==> src/rtl/mem_access_ctrl.sv <==
// mem_access_ctrl: memory-stage load/store controller for an SRAM-like data bus
// (req / addr_ok / data_ok handshake) with byte strobes and lane-replicated store data.
// It returns aligned, sign- or zero-extended load data to write-back.
// Build option MEM_ADDR_CHECK_EN: when defined, a misaligned half/word access skips the
// bus and raises an address error (AdEL=4 / AdES=5). When undefined, the low address bits
// are masked to the access size, so every request reaches the bus.
module mem_access_ctrl #(
  parameter int ADDR_W = 32,
  parameter int DATA_W = 32
) (
  input  logic              clk,
  input  logic              reset,
  input  logic              in_valid,
  output logic              in_ready,
  input  logic              in_write,
  input  logic [1:0]        in_size,
  input  logic              in_signed,
  input  logic [ADDR_W-1:0] in_addr,
  input  logic [DATA_W-1:0] in_wdata,
  input  logic              in_flush,
  output logic              busy,
  output logic              out_valid,
  output logic [DATA_W-1:0] out_rdata,
  output logic              out_exc,
  output logic [4:0]        out_exc_code,
  output logic [ADDR_W-1:0] out_badvaddr,
  output logic              d_req,
  output logic              d_wr,
  output logic [1:0]        d_size,
  output logic [ADDR_W-1:0] d_addr,
  output logic [3:0]        d_wstrb,
  output logic [DATA_W-1:0] d_wdata,
  input  logic              d_addr_ok,
  input  logic              d_data_ok,
  input  logic [DATA_W-1:0] d_rdata
);

  typedef enum logic [2:0] {IDLE = 3'd0, ADDR = 3'd1, DATA = 3'd2, RESP = 3'd3, DRAIN = 3'd4} state_t;

  state_t            state_reg, state_next;
  logic              wr_reg;
  logic [1:0]        size_reg;
  logic              signed_reg;
  logic [ADDR_W-1:0] addr_reg;
  logic [DATA_W-1:0] wdata_reg;
  logic [DATA_W-1:0] rdata_reg;

  logic              accept;
  logic              misaligned;
  logic              resp_bus;
  logic [ADDR_W-1:0] addr_cap;
  logic [DATA_W-1:0] shifted;
  logic [DATA_W-1:0] load_ext;
  logic [3:0]        strb;
  logic [DATA_W-1:0] wdata_rep;

  assign accept = (state_reg == IDLE) && in_valid && !in_flush;

`ifdef MEM_ADDR_CHECK_EN
  assign misaligned = ((in_size == 2'd1) && in_addr[0]) || (in_size[1] && (in_addr[1:0] != 2'b00));
  assign addr_cap   = in_addr;
`else
  assign misaligned = 1'b0;

  // Force natural alignment so the bus never sees a misaligned access
  always_comb begin
    addr_cap = in_addr;
    if (in_size == 2'd1) begin
      addr_cap[0] = 1'b0;
    end else if (in_size[1]) begin
      addr_cap[1:0] = 2'b00;
    end
  end
`endif

  // Next-state logic. A flush arriving together with the bus completion discards the data.
  always_comb begin
    state_next = state_reg;
    resp_bus   = 1'b0;
    case (state_reg)
      IDLE: begin
        if (accept) state_next = misaligned ? RESP : ADDR;
      end
      ADDR: begin
        if (d_addr_ok) begin
          if (d_data_ok) begin
            if (in_flush) begin
              state_next = IDLE;
            end else begin
              state_next = RESP;
              resp_bus   = 1'b1;
            end
          end else begin
            state_next = in_flush ? DRAIN : DATA;
          end
        end else if (in_flush) begin
          state_next = IDLE;
        end
      end
      DATA: begin
        if (d_data_ok) begin
          if (in_flush) begin
            state_next = IDLE;
          end else begin
            state_next = RESP;
            resp_bus   = 1'b1;
          end
        end else if (in_flush) begin
          state_next = DRAIN;
        end
      end
      DRAIN: begin
        if (d_data_ok) state_next = IDLE;
      end
      RESP:    state_next = IDLE;
      default: state_next = IDLE;
    endcase
  end

  // Lane selection, extension, strobes and store-data replication from the captured request
  always_comb begin
    shifted = d_rdata >> {addr_reg[1:0], 3'b000};
    case (size_reg)
      2'd0: begin
        load_ext  = signed_reg ? {{24{shifted[7]}}, shifted[7:0]} : {24'd0, shifted[7:0]};
        strb      = 4'b0001 << addr_reg[1:0];
        wdata_rep = {4{wdata_reg[7:0]}};
      end
      2'd1: begin
        load_ext  = signed_reg ? {{16{shifted[15]}}, shifted[15:0]} : {16'd0, shifted[15:0]};
        strb      = 4'b0011 << addr_reg[1:0];
        wdata_rep = {2{wdata_reg[15:0]}};
      end
      default: begin
        load_ext  = shifted;
        strb      = 4'b1111;
        wdata_rep = wdata_reg;
      end
    endcase
  end

  // State register, request capture and result latch
  always_ff @(posedge clk) begin
    if (reset) begin
      state_reg  <= IDLE;
      wr_reg     <= 1'b0;
      size_reg   <= 2'd0;
      signed_reg <= 1'b0;
      addr_reg   <= '0;
      wdata_reg  <= '0;
      rdata_reg  <= '0;
    end else begin
      state_reg <= state_next;
      if (accept) begin
        wr_reg     <= in_write;
        size_reg   <= in_size;
        signed_reg <= in_signed;
        addr_reg   <= addr_cap;
        wdata_reg  <= in_wdata;
      end
      if (resp_bus) begin
        rdata_reg <= wr_reg ? '0 : load_ext;
      end else if (accept && misaligned) begin
        rdata_reg <= '0;
      end
    end
  end

`ifdef MEM_ADDR_CHECK_EN
  logic              exc_reg;
  logic [4:0]        exc_code_reg;
  logic [ADDR_W-1:0] badvaddr_reg;

  // Exception fields are written only when a response is produced, so they hold between responses
  always_ff @(posedge clk) begin
    if (reset) begin
      exc_reg      <= 1'b0;
      exc_code_reg <= 5'd0;
      badvaddr_reg <= '0;
    end else if (accept && misaligned) begin
      exc_reg      <= 1'b1;
      exc_code_reg <= in_write ? 5'd5 : 5'd4;
      badvaddr_reg <= in_addr;
    end else if (resp_bus) begin
      exc_reg      <= 1'b0;
      exc_code_reg <= 5'd0;
      badvaddr_reg <= '0;
    end
  end

  assign out_exc      = exc_reg;
  assign out_exc_code = exc_code_reg;
  assign out_badvaddr = badvaddr_reg;
`else
  assign out_exc      = 1'b0;
  assign out_exc_code = 5'd0;
  assign out_badvaddr = '0;
`endif

  assign in_ready  = (state_reg == IDLE);
  assign busy      = (state_reg != IDLE);
  assign out_valid = (state_reg == RESP) && !in_flush;
  assign out_rdata = rdata_reg;

  // Bus fields are driven only while requesting, so they stay quiet otherwise
  assign d_req   = (state_reg == ADDR);
  assign d_wr    = d_req && wr_reg;
  assign d_size  = d_req ? (size_reg[1] ? 2'd2 : size_reg) : 2'd0;
  assign d_addr  = d_req ? addr_reg : '0;
  assign d_wstrb = d_req ? strb : 4'd0;
  assign d_wdata = d_req ? wdata_rep : '0;

endmodule

==> config.mk <==
export PLATFORM = asap7
export DESIGN_NAME = mem_access_ctrl
export DESIGN_NICKNAME = d
export VERILOG_FILES = /design/src/rtl/mem_access_ctrl.sv
export SDC_FILE = /design/constraint.sdc
export NUM_CORES = 1
export LEC_CHECK = 0
export BUFFER_PORTS_ARGS = -buffer_cell BUFx2_ASAP7_75t_R
export CAP_MARGIN = 30
export CORE_ASPECT_RATIO = 1.5
export CORE_MARGIN = 2
export CORE_UTILIZATION = 40
export CORNER = BC
export DETAILED_ROUTE_END_ITERATION = 8
export PLACE_DENSITY = 0.7
export SYNTH_ARGS = -nofsm -noshare
export SYNTH_HDL_FRONTEND = slang
export SYNTH_SLANG_ARGS = --single-unit
export TNS_END_PERCENT = 20
==> constraint.sdc <==
# times in ps, capacitances in fF
create_clock -name clk -period 195 [get_ports clk]
set_input_delay 29.25 -clock clk [delete_from_list [all_inputs] [get_ports clk]]
set_output_delay 29.25 -clock clk [all_outputs]
set_load 5 [all_outputs]
==> results of run 1 <==
==> where the power goes <==
group | internal (W) | switching [W] | total [W]
clock | 0.000178 | 0.000273 | 0.000451
combinational | 0.000529 | 0.000538 | 0.00107
sequential | 0.000910 | 0.0000665 | 0.000976
==> cell families (layout without fill, tap and decap cells) <==
kind of cell,count (synthesis),in the layout,share of synthesized area
simple gates,247,247,0.253
compound gates,201,201,0.271
buf+inv,159,405,0.128
flops,103,103,0.348
other cells,1,38,0.000506
==> timing repair <==
action / CTS / global route
setup buffers: 4 / 2
endpoints found under the setup margin: 75 / 121
pin swaps: 8 / 7
endpoints found under the hold margin: 59 / 0
gates cloned: 0 / 3
resized for setup: 115 / 18
hold buffers: 56 / 0
==> critical path, delay by kind of cell (launching register included) <==
family                 cells  cell delay [ps]
and+or+nand+nor            1                7
buffers and inverters      3               60
AOI/OAI and AO/OA          1               27
DFF                        1               57
==> metrics by stage <==
| step | total power [W] | cells | utilization | TNS (ps) |
|---|---|---|---|---|
| global route | 0.00256 | 1126 | 0.540 | -3105 |
| CTS | 0.00246 | 1121 | 0.534 | -2656 |
| global placement | 0.00195 | 1046 | 0.494 | 0 |
| floorplan | 0.00173 | 748 | - | 0 |
| detailed placement | 0.00195 | 1046 | 0.494 | 0 |
| finish | 0.00249 | 1126 | 0.540 | -2498 |
==> how the worst max path moves through the flow <==
stage,from,endpoint,slack [ps],cells past startpoint
2_1_floorplan,state_reg[2],d_size[0],0.1,6
3_3_place_gp,state_reg[2],d_addr[13],4,6
3_5_place_dp,state_reg[2],d_addr[13],5,6
4_1_cts,size_reg[0],d_wdata[28],-42,5
5_1_grt,size_reg[0],d_wdata[28],-47,5
6_report,size_reg[1],d_wdata[23],-40,5
==> placed cells by master, fill, tap and decap left out, types with 2 or more instances in the layout <==
cell / count
BUFx2: 200
DFFHQNx1: 100
OA211x2: 99
BUFx3: 85
NAND2x1: 73
AND2x2: 63
INVx1: 48
NOR2x1: 44
AO21x1: 42
TIELOx1: 38
BUFx6f: 37
OR3x1: 22
AO22x2: 22
OR2x2: 20
OA21x2: 14
AND3x1: 12
BUFx4: 10
AOI211x1: 9
AO22x1: 9
INVx2: 8
BUFx4f: 7
AND4x1: 5
AOI21x1: 4
BUFx12f: 4
INVx3: 3
DFFHQNx2: 3
NAND2x2: 2
AND3x4: 2
==> routing by layer <==
layer / track usage / wire [µm]
M2: 0.157 / 870
M3: 0.161 / 1160
M4: 0.0639 / 395
M5: 0.0360 / 161
M6: 0 / 0
M7: 0 / 0
==> layout make-up <==
| cell class | instances | area, µm² |
|---|---|---|
| clock buffers | 13 | 1.41 |
| clock inverters | 2 | 0.175 |
| fillers | 1095 | 97.8 |
| inverters | 58 | 2.71 |
| multi-input cells | 448 | 45.6 |
| flip-flops and latches | 103 | 30.1 |
| well taps | 132 | 3.85 |
| tie cells | 38 | 1.66 |
| repair buffers | 332 | 29.3 |
==> results.md, run 1 <==
- Run status: finished with violations
- Failing checks: negative setup slack
- Final net count: 1096
- Placer Congestion: 0.591
- Die Y-Extent: 22.0 µm
- Crit path max fanout: 9
- Crit. End Element: output port
- Core Area: 213 µm²
- I/O pin total: 251
- Leak Pwr: 82.0 nW
- Final worst setup slack: -39.8 ps
- Sequence of cells on the critical path: INVx2 -> BUFx3 -> NAND2x1 -> OA211x2 -> BUFx3
- Drt via density: 6.52
- TritonCTS clock tree: done
- Design Area, Final: 115 µm²
- Reg2Reg Setup Slack: -2 ps
- Share of cells above drive strength 1: 0.590
- Maximum clock rate: 4260 MHz
- RR Endpoint: wdata_reg[19]
- Mean Syn Cell Area: 0.122 µm²
- Hold_sp: in_size[1]
- Ys flop type: DFFHQNx1
- Final-report setup violation count: 80
- Initial DRC Count: 170
- CP Launch Type: flip-flop
- Syn Inst Count: 711
- Gr ovfl total: 0
- Post-DP Area: 105 µm²
- WL per Instance: 2.30 µm
- Cell Pwr Density: 21700 nW/µm²
- WP data required: 166 ps
- CTS Buffer Depth: 2
- DRC: 0
- Crit path max-delay cell type: DFFHQNx2
- Area of the die: 352 µm²
- Slew Viols, Final: 0
- Total CTS buffers: 9
- DR pass1 iterations: 4
- Total wire length: 2.59 mm
- Detail Route Antenna Nets: 0
- Maxcap violations: 0
- Final Skew: 3.55 ps
- Row cnt: 66
- Skew-Pair Late Insertion Delay: 51 ps
- RSZ-0062 raised after global routing: yes
- Dpl ws: 4.85 ps
- CP Class: flip-flop to output port
- CP Data Arrival Time: 206 ps
- Asr flop ratio synth: 0
- Cell mode on critical path: BUFx3
- Vias in the first global route: 6892
- FF+latch count, synth: 103
- Ys Warns: 1
- Detailed-route via count: 7341
- Post-synth top area share: 0.348
- Rel. slew slack: 0.667
- Hold Path Class: input pin to flip-flop
- Worst Hold Path EP: addr_reg[1]
- Layout area overhead: 32.9%
- Reg2Reg Launch Point: state_reg[1]
- H-tree depth: 3
- Gr usage total: 0.0849
- Measured slew at the worst slew-check pin: 107 ps
- Worst Hold Slack: 5.89 ps
- Register area share after synthesis: 0.348
- DP HPWL: 2.00 mm
- Hold Fails Final Rpt: 0
- Hold Crit Depth: 4
- Synth cell count leaders: DFFHQNx1, OA211x2, BUFx2
- Yosys cell types: 27
- Top post-synthesis cells by area: DFFHQNx1, OA211x2, NAND2x1, BUFx2, AND2x2
- Port bufs: 212
- Leading area contributor after synthesis: DFFHQNx1
- DIE WIDTH: 16.0 µm
- TritonCTS Sinks: 103
- First-pass GRT wire length: 3.76 mm
- Min cycle time layout: 235 ps
- Reg2Reg Depth: 7
- N_diodes: 0
- Root buffer cell: BUFx4
- Cell with the most instances after synthesis: DFFHQNx1
- Initial Utilization: 0.406
- Pin count of the biggest net entering global routing: 48
- Worst path max stage delay: 57 ps
- Clk slew on worst S/H paths: 23 ps
- Crit share post-route: 1.20
- Mapped Area: 86.4 µm²
- Worst vdd ir: 5.55 mV
Power figures use the tool's default switching activity.
==> inputs of run 2 (changes only) <==
- CORE_MARGIN: 2 -> 1
==> run 2 against run 1 <==
Net effect:
- the run still ends with negative setup slack unresolved
- cell area fell by 0.37%
- worst hold slack lost 0.52 ps
- clock power up 17%
- combinational power fell by 4%
- worst setup slack worse by 3.2 ps
- count of clock-buffer cells in the layout is 3 lower
- non-clock buffer count shrank 7
- die area fell by 20%
- sequential power hardly changed
- sequential share of layout area grew 0.11 points
- via count decreased by 1.0%
- critical path depth stayed put
==> results.md, run 2 (same netlist as run 1, synthesis figures left out) <==
- Leak Pwr: 80.0 nW (was 82.0 nW)
- Worst Hold Path EP: addr_reg[14] (was addr_reg[1])
- Final net count: 1089 (was 1096)
- Initial Utilization: 0.406 (unchanged)
- Dpl ws: -2.10 ps (was 4.85 ps)
- Reg2Reg Depth: 7 (unchanged)
- Maxcap violations: 0 (unchanged)
- Maximum clock rate: 4200 MHz (was 4260 MHz)
- Hold Crit Depth: 3 (was 4)
- Final Util: 0.538 (was 0.540)
- Layout area overhead: 32.4% (was 32.9%)
- Skew-Pair Late Insertion Delay: 52 ps (was 51 ps)
- Core Area: 213 µm² (unchanged)
- Area of the die: 280 µm² (was 352 µm²)
- Share of cells above drive strength 1: 0.584 (was 0.590)
- Reg2Reg Launch Point: state_reg[1] (unchanged)
- Most frequent cells in the layout: BUFx2, OA211x2, DFFHQNx1 (was BUFx2, DFFHQNx1, OA211x2)
- Cell Pwr Density: 22200 nW/µm² (was 21700 nW/µm²)
- TritonCTS clock tree: done (unchanged)
- CP Class: flip-flop to output port (unchanged)
- Routed M4 length: 266 µm (was 395 µm)
- Measured slew at the worst slew-check pin: 73.3 ps (was 107 ps)
- Vias in the first global route: 7002 (was 6892)
- Drt via density: 6.49 (was 6.52)
- Run status: finished with violations (unchanged)
- M2 WL: 796 µm (was 870 µm)
- Total wire length: 2.29 mm (was 2.59 mm)
- DIE WIDTH: 14.0 µm (was 16.0 µm)
- GR peak layer: M2 (was M3)
- Tot Pwr: 0.00254 W (was 0.00249 W)
- N_diodes: 0 (unchanged)
- FILL cells: 1111 (was 1095)
- CTS Buffer Depth: 2 (unchanged)
- Gr usage total: 0.0984 (was 0.0849)
- Slew Viols, Final: 0 (unchanged)
- Final-report setup violation count: 75 (was 80)
- Final Skew: 5.08 ps (was 3.55 ps)
- RSZ-0062 raised after global routing: yes (unchanged)
- Count of buffer and inverter cells on the critical path: 3 (unchanged)
- I/O pin total: 251 (unchanged)
- RR Endpoint: wdata_reg[16] (was wdata_reg[19])
- Placer Congestion: 0.573 (was 0.591)
- CP Data Arrival Time: 209 ps (was 206 ps)
- Pin count of the biggest net entering global routing: 33 (was 48)
- CP delay by family, top: buffers and inverters (unchanged)
- Crit share post-route: 1.22 (was 1.20)
- DR pass1 iterations: 4 (unchanged)
- Initial DRC Count: 168 (was 170)
- Crit path max-delay cell type: DFFHQNx1 (was DFFHQNx2)
- Gr ovfl total: 0 (unchanged)
- Crit path max fanout: 27 (was 9)
- Final worst setup slack: -43.0 ps (was -39.8 ps)
- Failing checks: negative setup slack (unchanged)
- Root buffer cell: BUFx4 (unchanged)
- Total CTS buffers: 9 (unchanged)
- Worst vdd ir: 6.34 mV (was 5.55 mV)
- Most common cell after layout, fill and taps aside: BUFx2 (unchanged)
- WP data required: 166 ps (about the same)
- Global routing usage on M3: 0.195 (was 0.161)
- TritonCTS Sinks: 103 (unchanged)
- Hold Path Class: input pin to flip-flop (unchanged)
- Clk slew on worst S/H paths: 28 ps (was 23 ps)
- Crit. End Element: output port (unchanged)
- DP HPWL: 1.71 mm (was 2.00 mm)
- Detail Route Antenna Nets: 0 (unchanged)
- Rel. slew slack: 0.771 (was 0.667)
- Hold_sp: in_addr[14] (was in_size[1])
- Setup tns final: -2700 ps (was -2498 ps)
- M2 GRT Util: 0.203 (was 0.157)
- DRC: 0 (unchanged)
- Reg2Reg Setup Slack: 0.1 ps (was -2 ps)
- Sequence of cells on the critical path: INVx1 -> OR3x2 -> BUFx10 -> AOI211x1 -> BUFx2 (was INVx2 -> BUFx3 -> NAND2x1 -> OA211x2 -> BUFx3)
- M4 GRT Util: 0.0464 (was 0.0639)
- Detailed-route via count: 7266 (was 7341)
- H-tree depth: 3 (unchanged)
- CP Launch Type: flip-flop (unchanged)
- Min cycle time layout: 238 ps (was 235 ps)
- Hold Fails Final Rpt: 0 (unchanged)
- Die Y-Extent: 20.0 µm (was 22.0 µm)
- Worst path max stage delay: 43 ps (was 57 ps)
- Port bufs: 212 (unchanged)
- M3 WL: 1.11 mm (was 1.16 mm)
- WL per Instance: 2.04 µm (was 2.30 µm)
- First-pass GRT wire length: 3.51 mm (was 3.76 mm)
- Row cnt: 66 (unchanged)
## run 2: layout make-up
type,instances,area [µm²],area share
well taps,132,3.85,0.0336
multi-input cells,448,45.4,0.397
inverters,58,2.67,0.0233
flip-flops and latches,103,30.1,0.263
repair buffers,325,28.1,0.246
clock inverters,6,1.27,0.0111
tie cells,38,1.66,0.0145
clock buffers,10,1.36,0.0119
## run 2: worst max-delay path by stage
stage	startpoint	end	slack [ps]	cells past startpoint
2_1_floorplan	state_reg[2]	d_size[0]	0.1	6
6_report	state_reg[2]	d_wdata[29]	-43	5
4_1_cts	state_reg[2]	d_wdata[1]	-46	6
5_1_grt	state_reg[2]	d_wdata[29]	-51	5
3_3_place_gp	state_reg[1]	d_wdata[20]	-0.9	6
3_5_place_dp	state_reg[1]	d_wdata[17]	-2	6
## run 2: metrics by stage
step / cell area [µm²] / cells / hold slack (ps)
floorplan: 88.1 / 748 / 40.3
global placement: 104 / 1039 / 45.2
detailed placement: 104 / 1039 / 45.2
CTS: 114 / 1120 / 3.89
global route: 114 / 1120 / 2.54
finish: 114 / 1120 / 5.37
## run 2: worst register-to-register path: stages, from the launching register on
cell      delay (ps)
DFFHQNx2          48
BUFx6f            16
NAND2x1            8
OR4x2             35
BUFx6f            21
BUFx6f            29
NAND2x1           10
OA211x2           20
## run 2: what timing repair did
item | 4_1_cts | 5_1_grt
setup endpoints to repair | 75 | 126
gates resized for setup | 95 | 16
endpoints found under the hold margin | 56 | 0
hold buffers | 56 | 0
pin swaps | 14 | 5
gates cloned | 3 | 0
setup buffers | 6 | 0
## run 2: per-layer routing
metal	vias to the layer above	share of wire
M2	3785	0.35
M1	2875	-
M4	136	0.12
M7	-	0
M6	0	0
M5	0	0.050
M3	470	0.49
## run 2: where the power goes
group	leakage, nW	total [W]	switching (W)	internal (W)
Clock	1.70	0.000529	0.000318	0.000210
Sequential	17.0	0.000974	0.0000633	0.000911
Combinational	61.3	0.00103	0.000532	0.000501
Total	80.0	0.00254	0.000914	0.00162
==> inputs of run 3 (changes only) <==
- SETUP_SLACK_MARGIN: default -> 15.0
==> run 3 against run 2 <==
Net effect:
- the run still ends with negative setup slack unresolved
- non-clock buffer count is the same
- routed wire length increased by 0.31%
- global-route usage about the same
- die area is the same
- maximum frequency increased by 1.6%
- combinational power up 8%
- first-iteration DRC count decreased by 32%
- via count about the same
==> results.md, run 3 (same netlist as run 1, synthesis figures left out) <==
- Crit path max fanout: 9 (was 27)
- I/O pin total: 251 (unchanged)
- FILL cells: 1099 (was 1111)
- TritonCTS Sinks: 103 (unchanged)
- Hold Crit Depth: 4 (was 3)
- Placer Congestion: 0.578 (was 0.573)
- Drt via density: 6.49 (about the same)
- Clk slew on worst S/H paths: 23 ps (was 28 ps)
- Hold Path Class: input pin to flip-flop (unchanged)
- Hold_sp: in_size[0] (was in_addr[14])
- RR Endpoint: wdata_reg[11] (was wdata_reg[16])
- DRC: 0 (unchanged)
- Crit. End Element: output port (unchanged)
- Most common cell after layout, fill and taps aside: BUFx2 (unchanged)
- RSZ-0062 raised after global routing: yes (unchanged)
- Hold Fails Final Rpt: 0 (unchanged)
- Worst Hold Path EP: addr_reg[0] (was addr_reg[14])
- H-tree depth: 3 (unchanged)
- Initial DRC Count: 114 (was 168)
- Global routing usage on M3: 0.192 (was 0.195)
- CP Class: flip-flop to output port (unchanged)
- DP HPWL: 1.72 mm (was 1.71 mm)
- Layout area overhead: 36.2% (was 32.4%)
- Measured slew at the worst slew-check pin: 68.4 ps (was 73.3 ps)
- M2 GRT Util: 0.201 (was 0.203)
- Detailed-route via count: 7264 (was 7266)
- Area of the die: 280 µm² (unchanged)
- Gr ovfl total: 0 (unchanged)
- Row cnt: 66 (unchanged)
- Setup tns final: -2580 ps (was -2700 ps)
- TritonCTS clock tree: done (unchanged)
- Detail Route Antenna Nets: 0 (unchanged)
- Initial Utilization: 0.406 (unchanged)
- Pin count of the biggest net entering global routing: 42 (was 33)
- Final worst setup slack: -39.2 ps (was -43.0 ps)
- M2 WL: 795 µm (was 796 µm)
- Vias in the first global route: 6934 (was 7002)
- Leak Pwr: 86.0 nW (was 80.0 nW)
- Total wire length: 2.29 mm (about the same)
- Reg2Reg Depth: 7 (unchanged)
- Crit share post-route: 1.20 (was 1.22)
- CP Launch Type: flip-flop (unchanged)
- Slew Viols, Final: 0 (unchanged)
- Failing checks: negative setup slack (unchanged)
- Share of cells above drive strength 1: 0.592 (was 0.584)
- GR peak layer: M2 (unchanged)
- Run status: finished with violations (unchanged)
- Crit. Startpoint: size_reg[1] (was state_reg[2])
- DR pass1 iterations: 4 (unchanged)
- Gr usage total: 0.0986 (was 0.0984)
- First-pass GRT wire length: 3.52 mm (was 3.51 mm)
- Maxcap violations: 0 (unchanged)
- M4 GRT Util: 0.0508 (was 0.0464)
- Root buffer cell: BUFx4 (unchanged)
- Port bufs: 212 (unchanged)
- Reg2Reg Launch Point: state_reg[0] (was state_reg[1])
- WL per Instance: 2.05 µm (was 2.04 µm)
- Final-report setup violation count: 105 (was 75)
- CP Data Arrival Time: 205 ps (was 209 ps)
- Most frequent cells in the layout: BUFx2, OA211x2, DFFHQNx1 (unchanged)
- Cell Pwr Density: 23200 nW/µm² (was 22200 nW/µm²)
- Final Util: 0.553 (was 0.538)
- DIE WIDTH: 14.0 µm (unchanged)
- Worst vdd ir: 7.87 mV (was 6.34 mV)
- Final net count: 1089 (unchanged)
- CTS Buffer Depth: 2 (unchanged)
- Rel. slew slack: 0.786 (was 0.771)
- Skew-Pair Late Insertion Delay: 51 ps (was 52 ps)
- WP data required: 166 ps (about the same)
- Routed M4 length: 272 µm (was 266 µm)
- Maximum clock rate: 4270 MHz (was 4200 MHz)
- Die Y-Extent: 20.0 µm (unchanged)
- Reg2Reg Setup Slack: -9 ps (was 0.1 ps)
- M3 WL: 1.10 mm (was 1.11 mm)
- Total CTS buffers: 9 (unchanged)
- Core Area: 213 µm² (unchanged)
- N_diodes: 0 (unchanged)
- Final Skew: 3.75 ps (was 5.08 ps)
- Min cycle time layout: 234 ps (was 238 ps)
[run 3: changes by cell type in the layout (fill, tap and decap cells not counted), moves of 2 or more]
| cell | change |
|---|---|
| BUFx4f | +7 |
| BUFx6f | -10 |
| BUFx24 | +2 |
| BUFx12f | +14 |
| BUFx2 | -39 |
| BUFx3 | +31 |
| NOR2x1 | -7 |
| NOR2x2 | +7 |
[run 3: worst max path at each step]
stage | to | slack (ps) | cells after the start
3_3_place_gp | wdata_reg[19] | 6 | 6
6_report | d_wdata[29] | -39 | 5
2_1_floorplan | out_rdata[11] | 8 | 7
4_1_cts | d_wdata[30] | -39 | 6
3_5_place_dp | d_wr | 4 | 6
5_1_grt | d_wdata[25] | -46 | 6
[run 3: metrics by stage]
stage / hold WS (ps) / instances / power, W / cell area (µm²) / worst slack (ps)
final: 4.94 / 1120 / 0.00274 / 118 / -39.2
after global placement: 45.3 / 1035 / 0.00194 / 104 / 5.72
after global routing: 3.36 / 1120 / 0.00281 / 118 / -46.3
after floorplan: 40.3 / 748 / 0.00174 / 88.3 / 8.31
after detailed placement: 45.2 / 1035 / 0.00194 / 104 / 4.12
after CTS: 1.10 / 1117 / 0.00272 / 117 / -38.7
[run 3: what timing repair did]
| item | 4_1_cts | 5_1_grt |
|---|---|---|
| endpoints found under the hold margin | 55 | 1 |
| setup endpoints to repair | 166 | 173 |
| setup buffers | 9 | 2 |
| resized for setup | 150 | 19 |
| gates cloned | 2 | 0 |
| pin swaps | 14 | 22 |
| hold buffers | 55 | 1 |
[run 3: area by class of cell]
type,count,area [µm²],area share
Multi-Input combinational cell,448,45.9,0.390
Tie cell,38,1.66,0.0141
Clock inverter,2,0.452,0.00384
Inverter,58,2.68,0.0228
Sequential cell,103,30.1,0.256
Timing Repair Buffer,325,30.6,0.260
Clock buffer,14,2.42,0.0206
Tap cell,132,3.85,0.0327
[run 3: worst max-delay path, stage by stage, from the launching register on]
cell and delay, ps:
DFFHQNx2 54, BUFx3 20, BUFx6f 15, OA211x2 29, AOI211x1 14, BUFx3 20
[run 3: where the power goes]
| part | internal, W | switching, W | total (W) |
|---|---|---|---|
| Clock | 0.000345 | 0.000301 | 0.000645 |
| Sequential | 0.000911 | 0.0000666 | 0.000978 |
| Combinational | 0.000563 | 0.000550 | 0.00111 |
| Total | 0.00182 | 0.000917 | 0.00274 |
[run 3: routing by layer]
layer  up-vias  part of all wire
M1        2875                 -
M2        3791              0.35
M3         463              0.48
M4         135              0.12
M5           0             0.054
M6           0                 0
M7           -                 0
